<file path="config.mk">
export PLATFORM = asap7
export DESIGN_NAME = mtr_drv
export DESIGN_NICKNAME = d
export VERILOG_FILES = /design/src/rtl/mtr_drv.sv
export SDC_FILE = /design/constraint.sdc
export NUM_CORES = 1
export LEC_CHECK = 0
export BUFFER_PORTS_ARGS = -buffer_cell BUFx2_ASAP7_75t_R
export CAP_MARGIN = 25
export CELL_PAD_IN_SITES_DETAIL_PLACEMENT = 1
export CELL_PAD_IN_SITES_GLOBAL_PLACEMENT = 1
export CORE_MARGIN = 1
export CORE_UTILIZATION = 43
export CORNER = TC
export CTS_CLUSTER_SIZE = 20
export DETAILED_ROUTE_END_ITERATION = 12
export PLACE_DENSITY = 0.78
export SYNTH_ARGS = -nofsm -noshare
export SYNTH_HDL_FRONTEND = slang
export SYNTH_SLANG_ARGS = --single-unit
export TNS_END_PERCENT = 10
</file>
<file path="constraint.sdc">
# times in ps, capacitances in fF
create_clock -name clk -period 332 [get_ports clk]
set_clock_uncertainty 15 [all_clocks]
set_input_delay 66.4 -clock clk [delete_from_list [all_inputs] [get_ports clk]]
set_output_delay 66.4 -clock clk [all_outputs]
set_load 0.5 [all_outputs]
</file>
<file path="src/rtl/mtr_drv.sv">
`default_nettype none
// +--------------------------------------------------------------------------+
// | mtr_drv : dual-motor complementary PWM generator with dead-time and      |
// |           period-aligned (double-buffered) duty loading.                 |
// | Revision: 1.0                                                            |
// +--------------------------------------------------------------------------+
module mtr_drv #(
  parameter logic [10:0] NONOVERLAP = 11'd32
) (
  input  logic        clk,
  input  logic        rst_n,
  input  logic [10:0] lft_spd,
  input  logic [10:0] rght_spd,
  input  logic        en,
  output logic        lft_pwm1,
  output logic        lft_pwm2,
  output logic        rght_pwm1,
  output logic        rght_pwm2,
  output logic        pwm_synch
);

  localparam logic [10:0] C_CNT_MAX  = 11'h7FF;
  localparam logic [10:0] C_DUTY_RST = 11'h400;

  logic [10:0] r_cnt;
  logic [10:0] r_lft_duty;
  logic [10:0] r_rght_duty;
  logic        w_wrap;
  logic [11:0] w_lft_off;
  logic [11:0] w_rght_off;
  logic        w_lft_pwm1;
  logic        w_lft_pwm2;
  logic        w_rght_pwm1;
  logic        w_rght_pwm2;

  assign w_wrap = (r_cnt == C_CNT_MAX);

  // Widened to 12 bits so a large duty pushes the pwm2 edge past the period
  // instead of wrapping to an early turn-on.
  assign w_lft_off  = {1'b0, r_lft_duty}  + {1'b0, NONOVERLAP};
  assign w_rght_off = {1'b0, r_rght_duty} + {1'b0, NONOVERLAP};

  always_comb begin
    w_lft_pwm1  = en && (r_cnt >= NONOVERLAP) && (r_cnt < r_lft_duty);
    w_lft_pwm2  = en && ({1'b0, r_cnt} >= w_lft_off);
    w_rght_pwm1 = en && (r_cnt >= NONOVERLAP) && (r_cnt < r_rght_duty);
    w_rght_pwm2 = en && ({1'b0, r_cnt} >= w_rght_off);
  end

  always_ff @(posedge clk or negedge rst_n) begin
    if (!rst_n) begin
      r_cnt       <= 11'd0;
      r_lft_duty  <= C_DUTY_RST;
      r_rght_duty <= C_DUTY_RST;
    end else begin
      r_cnt <= r_cnt + 11'd1;
      // Offset-binary conversion: flipping the sign bit adds 1024.
      if (w_wrap) begin
        r_lft_duty  <= {~lft_spd[10],  lft_spd[9:0]};
        r_rght_duty <= {~rght_spd[10], rght_spd[9:0]};
      end
    end
  end

  always_ff @(posedge clk or negedge rst_n) begin
    if (!rst_n) begin
      lft_pwm1  <= 1'b0;
      lft_pwm2  <= 1'b0;
      rght_pwm1 <= 1'b0;
      rght_pwm2 <= 1'b0;
      pwm_synch <= 1'b0;
    end else begin
      lft_pwm1  <= w_lft_pwm1;
      lft_pwm2  <= w_lft_pwm2;
      rght_pwm1 <= w_rght_pwm1;
      rght_pwm2 <= w_rght_pwm2;
      pwm_synch <= w_wrap;
    end
  end

endmodule
`default_nettype wire
</file>
Yosys cells after proc, flatten, opt, wreduce, memory -nomap -nowiden:

Index checks and enable logic that the tools add are counted.

* flip-flop bits (word level): 38
* input bits: 25
* word-level logic and storage cells: 24

* $add $sub $neg: 3
* $lt $le $gt $ge: 5
* equal/unequal tests: 1
* bitwise operators: 2
* reductions and logical operators: 5

Operators by type and width (number)
* 11-bit by 6-bit adder with 12-bit output (second input constant): 2
* 11-bit by 12-bit >= comparator with 1-bit output: 2
* 11-bit < comparator: 2
* 11-bit by 1-bit adder with 11-bit output (second input constant): 1
* 11-bit equality test (second input constant): 1
* 11-bit by 6-bit >= comparator with 1-bit output (second input constant): 1
* 1-bit logical AND: 5
* 1-bit NOT: 2

Logic depth before layout (Yosys ltp):

Gate-level depths: netlist of the first run.

* depth in word-level cells: 3
* mapped depth: 9
* depth with buffers taken out: 6

Least setup slack after synthesis of the first run:

Ideal clock, no wire load.

* kind: flip-flop to flip-flop
* start: reg r_cnt[0]
* end: reg r_lft_duty[10]
* library setup time: 21.9 ps
* arrival: 331.8 ps
* data required time: 295.1 ps
* slack: -36.7 ps
* cell stages (with the launch flop): 9
* path buffers: 2
* clock period less this slack: 368.7 ps
* cell sequence: DFFASRHQNx1 -> OR5x1 -> OR4x1 -> OR3x1 -> OR2x2 -> BUFx6f -> BUFx4f -> AND2x2 -> AOI21x1

* word-level cells in the longest chain between the ends: 1

RTL lines
* start: declaration: line 25 `logic [10:0] r_cnt;`
* start signal: assignment: line 56 `r_cnt <= r_cnt + 11'd1;`
* 11-bit equality test: line 36 `assign w_wrap = (r_cnt == C_CNT_MAX);`
* end signal: assignment: line 59 `r_lft_duty <= {~lft_spd[10], lft_spd[9:0]};`
* end: declaration: line 26 `logic [10:0] r_lft_duty;`

No other way between the ends.
A chain may end at the register's enable or synchronous reset.

Final worst setup path of the first run:

* start: reg r_cnt[1]
* end: reg r_lft_duty[9]

Same word-level chain as after synthesis.

==> impl_metrics.py, run 1 <==
metrics = {
    "clocking": {
        "htree_levels": 2,
        "cts_setup_buffers": 0,
        "numCtsBuffers": 5,
        "clkTransAtPathRegs_ps": 35,
        "clkLatencyLatePin_ps": 53,
        "cts_tree": "done",
        "cts.sinks": 38,
        "ctsLongestPathBuffers": 2,
        "cts-root-buf": "BUFx2",
    },
    "yosys": {
        "yosysUniqueCellTypes": 35,
        "netlist_area_um2": 37.6,
        "yosysSeqAreaShare_pct": 38.3,
        "syn_area_per_cell_um2": 0.137,
        "syn_inst": 274,
        "synth_warnings": 1,
        "ys_seq_elements": 38,
    },
    "global_routing": {
        "grt_pass1_wl_mm": 1.25,
        "grt_use_total_pct": 7.83,
        "grt_max_degree": 39,
        "grt_pass1_vias": 2666,
        "overflow": 0,
        "grtUsagem3_pct": 17.7,
        "busiest_layer": "M3",
        "grt_use_m2_pct": 16.8,
        "grt_use_m4_pct": 1.66,
    },
    "sta": {
        "holdWs_ps": 12.6,
        "tightestPinTransition_ps": 198,
        "final.period_utilization_pct": 98.2,
        "max_freq_mhz": 3070,
        "finalHoldViolCount": 0,
        "timing.slew.headroom_pct": 38.0,
        "fin_crit_ps": 326,
        "fin_ws_ps": 5.86,
        "rsz0062_at_grt": "yes",
        "final-max-slew-violation-count": 0,
        "setup_violations": 0,
    },
    "floorplan": {
        "fp.dieH_um": 11.4,
        "dieWidth_um": 11.4,
        "initial_core_util_pct": 44.1,
        "ios": 30,
        "die_area_um2": 129,
        "core_um2": 85.3,
        "rows": 34,
    },
    "critical_path": {
        "critPathKind": "reg2reg",
        "ff2ff_setup_slack_ps": 6,
        "worst_setup_path_end_kind": "flip-flop",
        "setup.worst_path.start_class": "flip-flop",
        "r2r-end": "r_lft_duty[9]",
        "required_ps": 355,
        "reg2reg_depth": 7,
        "reg2reg_from": "r_cnt[1]",
        "cp.arrival_ps": 349,
        "path_max_fanout": 9,
    },
    "drt": {
        "vias": 2694,
        "wl_um": 776,
        "wl_per_cell_um": 1.85,
        "vias_per_cell": 6.41,
        "dr.pass1.iters": 4,
        "ant_nets": 0,
        "drc": 0,
        "dr.first_iter.drc_count": 55,
    },
    "finish": {
        "final_nets": 377,
        "final_util_pct": 52.1,
        "antennaDiodeCount": 0,
        "layout_common_cells": "38 x BUFx2, 38 x DFFASRHQNx1, 38 x TIEHIx1",
        "multi_input_area_um2": 20.0,
        "drive_above_1_share_pct": 44.9,
        "area_growth_pct": 18.1,
        "regArea_um2": 14.4,
        "layout.cells.non_filler": 420,
        "nFillCells": 607,
    },
    "flow_run": {
        "drv_cap": 0,
    },
    "worst_hold_path": {
        "hold_depth": 2,
        "hold_class": "in2reg",
        "holdCritStartpoint": "lft_spd[7]",
        "min_to": "r_lft_duty[7]",
    },
    "power": {
        "p_per_area_nw_per_um2": 3560,
        "p_leak_nw": 43.0,
        "power_w": 0.000158,
        "peakVddDrop_mv": 1.53,
    },
    "place": {
        "hpwl_um": 587,
        "dp_slack_ps": 9.10,
        "port_buffers": 29,
        "place.gp.congestion": 0.559,
        "dp.cells": 410,
    },
    "outcome": {
        "run_status": "finished, final reports clean",
    },
}
-- sequential cells by signal (all words and copies together), names as in the netlist --
signal	flops
lft_pwm2	1
r_rght_duty	11
rght_pwm1	1
r_cnt	11
rght_pwm2	1
pwm_synch	1
r_lft_duty	11
lft_pwm1	1
-- critical path: stages (launching register included) --
cell,delay [ps]
DFFASRHQNx1,66
OR5x1,55
OR4x1,40
OR3x1,33
OR2x2,36
BUFx6f,27
NAND2x1,13
OA21x2,24
-- area by class of cell --
cell class	instances	area share [%]
multi-input combinational	180	45.1
sequential	38	32.4
timing repair buffer	52	9.36
tap	68	4.46
inverter	37	3.78
tie	38	3.74
clock buffer	7	1.15
-- stage by stage --
stage          setup TNS (ps)  area [um2]
6_report                    0        44.4
5_1_grt                 -1.94        44.4
4_1_cts                     0        44.2
3_5_place_dp                0        43.7
3_3_place_gp                0        43.7
2_1_floorplan            -454        39.5
-- logic make-up after synthesis --
logic type	after synthesis	share of synthesized area, %
AO/OA/AOI/OAI	78	23.4
XOR/XNOR	20	8.53
adder cells (fa/ha/maj)	13	4.53
buffers and inverters	55	8.68
flip-flops	38	38.3
other	1	0.116
AND/OR/NAND/NOR	69	16.4
-- power breakdown --
group | switching, W | internal (W)
Sequential | 0.000000102 | 0.0000800
Combinational | 0.00000782 | 0.00000503
Clock | 0.0000440 | 0.0000213
-- how the worst max path moves through the flow --
stage / start / end / slack (ps) / depth (start not counted)
floorplan: r_cnt[0] / r_lft_duty[0] / -26 / 8
global placement: r_cnt[1] / r_lft_duty[10] / 16 / 7
detailed placement: r_cnt[1] / r_rght_duty[10] / 9 / 7
CTS: r_cnt[1] / r_lft_duty[9] / 3 / 7
global route: r_cnt[1] / r_rght_duty[6] / -0.8 / 7
finish: r_cnt[1] / r_lft_duty[9] / 6 / 7
-- metal layers --
metal / share of wire [%] / vias to the layer above / wire (um)
M1: - / 1035 / -
M2: 37 / 1548 / 288
M3: 55 / 89 / 424
M4: 5.7 / 22 / 44
M5: 2.3 / 0 / 18
M6: 0 / 0 / 0
M7: 0 / - / 0
-- synthesized netlist by cell type --
library cell | instances | area [um2]
INVx1 | 36 | 1.57
XNOR2x2 | 12 | 1.92
AO21x2 | 8 | 0.816
AO221x1 | 3 | 0.437
OAI21x1 | 9 | 1.05
AO21x1 | 21 | 1.84
AOI22x1 | 1 | 0.146
OR2x2 | 4 | 0.350
INVx4 | 1 | 0.0875
BUFx4f | 1 | 0.117
OR4x1 | 6 | 0.612
BUFx3 | 2 | 0.175
OA222x2 | 1 | 0.175
OAI22x1 | 1 | 0.146
XOR2x2 | 8 | 1.28
AND4x1 | 1 | 0.102
BUFx2 | 12 | 0.875
AOI221x1 | 2 | 0.408
AO211x2 | 1 | 0.233
OA21x2 | 12 | 1.22
NAND2x1 | 15 | 1.31
DFFASRHQNx1 | 38 | 14.4
AND3x1 | 3 | 0.262
TIEHIx1 | 1 | 0.0437
MAJx2 | 13 | 1.71
AO32x1 | 1 | 0.117
BUFx6f | 3 | 0.437
OA211x2 | 11 | 1.28
AOI211x1 | 2 | 0.350
OR3x1 | 10 | 0.875
AND2x2 | 28 | 2.45
AOI21x1 | 4 | 0.467
OR5x1 | 1 | 0.117
NOR2x1 | 1 | 0.0875
AO22x1 | 1 | 0.131
-- repair_timing --
item	4_1_cts	5_1_grt
hold buffers	0	2
endpoints found under the setup margin	0	5
endpoints found under the hold margin	0	2
resized for setup	0	1
No activity file was read; power rests on OpenSTA's default activity.
==> inputs of run 2 (changes only) <==
- GPL_TIMING_DRIVEN: unset -> 0
==> run 2 against run 1 <==
Effect of this change:
- cell area up 3.6%
- fmax down 7.4%
- critical path depth up 1
- total power up 13%
- non-clock buffer count up 9
- the flow now finishes with violations (negative setup slack)
- highest routed layer unchanged
- combinational power about the same
- sequential share of layout area down 1.1 points
- core utilization up 1.9 points
- sequential power about the same
==> impl_metrics.py, run 2 (synthesis gave the netlist of run 1 again) <==
metrics = {
    "outcome": {
        "run_status": "finished with violations",
        "violations": "negative setup slack",
    },
    "finish": {
        "largest_registers": "r_cnt x11, r_lft_duty x11, r_rght_duty x11",
        "drive_above_1_share_pct": 46.4,
        "antennaDiodeCount": 0,
        "final_nets": 386,
        "layout_common_cells": "49 x BUFx2, 38 x DFFASRHQNx1, 38 x TIEHIx1",
        "nFillCells": 627,
        "stdcell_area_um2": 46.0,
        "final_common_cell": "BUFx2",
        "area_growth_pct": 22.3,
    },
    "drt": {
        "vias_per_cell": 6.29,
        "dr.first_iter.drc_count": 57,
        "drc": 0,
        "wl_um": 785,
        "ant_nets": 0,
        "dr.pass1.iters": 4,
        "wl_per_cell_um": 1.83,
        "vias": 2703,
    },
    "sta": {
        "fin_tns_setup_ps": -391,
        "finalHoldViolCount": 0,
        "fin_ws_ps": -20.3,
        "final.period_utilization_pct": 106,
        "final-max-slew-violation-count": 0,
        "tightestPinTransition_ps": 178,
        "rsz0062_at_grt": "yes",
        "setup_violations": 23,
        "fin_crit_ps": 352,
        "max_freq_mhz": 2840,
        "timing.slew.headroom_pct": 44.4,
    },
    "floorplan": {
        "dieWidth_um": 11.4,
        "initial_core_util_pct": 44.1,
        "die_area_um2": 129,
        "core_um2": 85.3,
        "fp.dieH_um": 11.4,
        "ios": 30,
        "rows": 34,
    },
    "critical_path": {
        "path_max_fanout": 10,
        "cp.arrival_ps": 387,
        "critPathKind": "reg2reg",
        "required_ps": 367,
        "worst_setup_path_end_kind": "flip-flop",
        "setup.worst_path.start_class": "flip-flop",
    },
    "global_routing": {
        "grt_use_total_pct": 7.84,
        "grt_pass1_vias": 2709,
        "grt_pass1_wl_mm": 1.26,
        "overflow": 0,
        "grt_max_degree": 39,
    },
    "clocking": {
        "clkLatencyLatePin_ps": 54,
        "ctsLongestPathBuffers": 2,
        "cts.sinks": 38,
        "clkTransAtPathRegs_ps": 36,
        "htree_levels": 2,
        "cts-root-buf": "BUFx2",
        "cts_tree": "done",
        "numCtsBuffers": 5,
    },
    "power": {
        "power.switching_w": 0.0000529,
        "power_w": 0.000179,
        "clockPowerShare_pct": 48.1,
        "power_frac_comb_pct": 7.2,
        "seqPwrFrac_pct": 44.8,
        "swShare_pct": 29.6,
        "p_leak_nw": 46.8,
        "peakVddDrop_mv": 1.64,
        "p_int_w": 0.000126,
        "p_per_area_nw_per_um2": 3890,
    },
    "worst_hold_path": {
        "hold_class": "in2reg",
    },
    "place": {
        "placed_area_um2": 43.6,
        "port_buffers": 29,
        "dp_slack_ps": -66.7,
        "place.gp.congestion": 0.563,
        "hpwl_um": 569,
    },
    "flow_run": {
        "drv_cap": 0,
    },
}
-- run 2: cell count changes in the layout (fill, tap and decap cells not counted) --
| cell | before | now |
|---|---|---|
| BUFx10 | 0 | 1 |
| BUFx12f | 0 | 3 |
| BUFx2 | 38 | 49 |
| BUFx3 | 20 | 11 |
| BUFx4f | 0 | 1 |
| BUFx6f | 1 | 3 |
| BUFx8 | 0 | 1 |
| INVx5 | 1 | 0 |
| INVx6 | 0 | 1 |
-- run 2: area by class of cell --
type | count | area, um2 | share of cell area, %
inverter | 37 | 1.69 | 3.68
buffer | 16 | 1.81 | 3.93
sequential | 38 | 14.4 | 31.3
clock buffer | 8 | 0.816 | 1.77
tie | 38 | 1.66 | 3.61
multi-input combinational | 180 | 20.0 | 43.5
tap | 68 | 1.98 | 4.31
timing repair buffer | 45 | 3.63 | 7.89
-- run 2: worst paths after layout --
check	startpoint	to	slack (ps)	cells after the start
worst max register to register	r_cnt[3]	r_rght_duty[5]	-20	8
min in group asynchronous	rst_n	lft_pwm1	26	1
worst max-delay path	r_cnt[3]	r_rght_duty[5]	-20	8
worst min-delay path	lft_spd[2]	r_lft_duty[2]	10	2
max in group asynchronous	rst_n	r_lft_duty[10]	202	1
worst min register to register	r_lft_duty[0]	r_lft_duty[0]	61	2
-- run 2: worst max-delay path, cell delays in order, from the launching register on --
cell and delay, ps:
DFFASRHQNx1 75, OR5x1 54, OR4x1 46, OR3x1 38, OR2x2 27, BUFx6f 23, BUFx12f 23, AND2x2 19
AO21x2 24
-- run 2: power by group through the flow --
stage / logic (W) / registers, W / clock network [W]
3_5_place_dp: 0.0000124 / 0.0000831 / 0
6_report: 0.0000128 / 0.0000800 / 0.0000859
5_1_grt: 0.0000138 / 0.0000800 / 0.0000911
4_1_cts: 0.0000128 / 0.0000800 / 0.0000874
2_1_floorplan: 0.00000411 / 0.0000831 / 0
3_3_place_gp: 0.0000124 / 0.0000831 / 0
-- run 2: repair_timing --
item	in CTS	in global routing
gates resized for setup	6	1
hold buffers	2	0
endpoints found under the hold margin	2	0
setup buffers	10	3
setup endpoints to repair	23	23
gates cloned	0	1
pin swaps	10	8
-- run 2: layer usage --
metal	vias to the layer above	wire (um)	part of all wire [%]	track usage, %
M1	1054	-	-	-
M2	1532	285	36	16.4
M3	92	433	55	17.8
M4	25	47	6.0	1.76
M5	0	18	2.3	1.85
M6	0	0	0	0
M7	-	0	0	0
-- run 2: through the flow --
step / util (%) / hold slack, ps / std cells
after CTS: 53.8 / 8.69 / 428
after global routing: 54.0 / 5.52 / 430
after global placement: 51.1 / 56.0 / 408
final: 54.0 / 10.1 / 430
after floorplan: - / 24.7 / 311
after detailed placement: 51.1 / 58.3 / 408
==> inputs of run 3 (changes only) <==
- MAX_ROUTING_LAYER: unset -> M5
==> run 3 against run 2 <==
Effect of this change:
- the run still ends with negative setup slack unresolved
- critical path depth is the same
- die area is the same
- via count stayed put
- non-clock buffer count did not move
- first-iteration DRC count grew 16%
- clock power about the same
- sequential cell count unchanged
- sequential share of layout area did not move
- routed wire length is 0.25% higher
- hold slack worse by 0.49 ps
- sequential power hardly changed
- highest routed layer unchanged
==> impl_metrics.py, run 3 (synthesis gave the netlist of run 1 again) <==
metrics = {
    "outcome": {
        "run_status": "finished with violations",
        "violations": "negative setup slack",
    },
    "clocking": {
        "clkLatencyLatePin_ps": 54,
        "ctsLongestPathBuffers": 2,
        "cts-root-buf": "BUFx2",
        "clkTransAtPathRegs_ps": 37,
        "numCtsBuffers": 5,
        "cts_tree": "done",
        "cts.sinks": 38,
        "htree_levels": 2,
    },
    "finish": {
        "final_common_cell": "BUFx2",
        "area_growth_pct": 22.3,
        "stdcell_area_um2": 46.0,
        "final_nets": 386,
        "drive_above_1_share_pct": 46.4,
        "layout_common_cells": "49 x BUFx2, 38 x DFFASRHQNx1, 38 x TIEHIx1",
        "final_util_pct": 54.0,
        "antennaDiodeCount": 0,
        "largest_registers": "r_cnt x11, r_lft_duty x11, r_rght_duty x11",
    },
    "power": {
        "peakVddDrop_mv": 1.66,
        "p_leak_nw": 46.8,
        "p_per_area_nw_per_um2": 3890,
    },
    "sta": {
        "rsz0062_at_grt": "yes",
        "finalHoldViolCount": 0,
        "max_freq_mhz": 2840,
        "tightestPinTransition_ps": 180,
        "setup_violations": 22,
        "timing.slew.headroom_pct": 43.9,
        "fin_crit_ps": 352,
        "fin_ws_ps": -19.9,
        "final-max-slew-violation-count": 0,
        "fin_tns_setup_ps": -385,
        "final.period_utilization_pct": 106,
    },
    "place": {
        "dp_slack_ps": -66.8,
        "placed_area_um2": 43.6,
        "port_buffers": 29,
        "place.gp.congestion": 0.565,
        "hpwl_um": 569,
    },
    "global_routing": {
        "grt_pass1_wl_mm": 1.26,
        "grt_max_degree": 39,
        "grt_use_total_pct": 10.2,
        "overflow": 0,
        "grt_pass1_vias": 2705,
    },
    "floorplan": {
        "dieWidth_um": 11.4,
        "fp.dieH_um": 11.4,
        "core_um2": 85.3,
        "initial_core_util_pct": 44.1,
        "ios": 30,
        "die_area_um2": 129,
        "rows": 34,
    },
    "critical_path": {
        "critPathKind": "reg2reg",
        "worst_setup_path_end_kind": "flip-flop",
        "path_max_fanout": 10,
        "cp.arrival_ps": 387,
        "crit_path_max_incr_delay_ps": 72,
        "setup.worst_path.start_class": "flip-flop",
        "crit_chain": "OR5x1, OR4x1, OR3x1, OR2x2, BUFx6f, BUFx12f, AND2x2, AO21x2",
        "required_ps": 367,
        "slowest_stage": "DFFASRHQNx1",
    },
    "drt": {
        "wl_per_cell_um": 1.83,
        "vias_per_cell": 6.29,
        "drc": 0,
        "dr.first_iter.drc_count": 66,
        "vias": 2703,
        "dr.pass1.iters": 2,
        "ant_nets": 0,
        "wl_um": 787,
    },
    "worst_hold_path": {
        "hold_class": "in2reg",
    },
    "flow_run": {
        "drv_cap": 0,
    },
}
==> run 3: cell counts in the layout (fill, tap and decap cells not counted) <==
No cell type changed its count.
==> run 3: cell type report <==
cell class / instances / area [um2]
repair buffers: 45 / 3.63
multi-input cells: 180 / 20.0
well taps: 68 / 1.98
fillers: 627 / 39.2
inverters: 37 / 1.69
flip-flops and latches: 38 / 14.4
clock buffers: 8 / 0.816
tie cells: 38 / 1.66
plain buffers: 16 / 1.81
==> run 3: final timing paths <==
| kind | start | to | slack (ps) | cells after the start |
|---|---|---|---|---|
| hold / removal | lft_spd[2] | r_lft_duty[2] | 10 | 2 |
| hold reg to reg | r_lft_duty[0] | r_lft_duty[0] | 61 | 2 |
| min in group asynchronous | rst_n | lft_pwm1 | 25 | 1 |
| setup / recovery | r_cnt[0] | r_rght_duty[5] | -20 | 8 |
| max in group asynchronous | rst_n | r_lft_duty[10] | 203 | 1 |
| setup reg to reg | r_cnt[0] | r_rght_duty[5] | -20 | 8 |
==> run 3: power breakdown <==
part	internal (W)	leakage [nW]	total, W	switching (W)
sequential	0.0000799	5.76	0.0000800	0.000000104
clock	0.0000409	0.955	0.0000861	0.0000452
combinational	0.00000504	40.1	0.0000128	0.00000775
==> run 3: timing repair <==
action	CTS	global route
resized for setup	6	1
endpoints found under the hold margin	2	0
setup buffers	10	3
cloned	0	1
pin swaps	10	8
hold buffers	2	0
endpoints found under the setup margin	23	23
==> run 3: routing by layer <==
layer / track usage, % / vias to the layer above / wire length, um
M3: 17.6 / 85 / 427
M2: 16.6 / 1541 / 292
M1: - / 1054 / -
M5: 2.15 / 0 / 23
M4: 1.50 / 23 / 44
M6: - / 0 / 0
M7: - / - / 0
==> run 3: worst max-delay path, delay by kind of cell (launching register included) <==
kind                   cells  cell delay [ps]
buffers and inverters      2               46
AO/OA/AOI/OAI              1               24
flip-flops                 1               72
AND/OR/NAND/NOR            5              185
==> run 3: metrics by stage <==
step,total power (W),hold slack [ps],std cells
after global routing,0.000185,5.56,430
after global placement,0.0000954,56.0,408
after floorplan,0.0000872,24.7,311
after detailed placement,0.0000954,58.3,408
after CTS,0.000180,8.68,428
final,0.000179,9.64,430
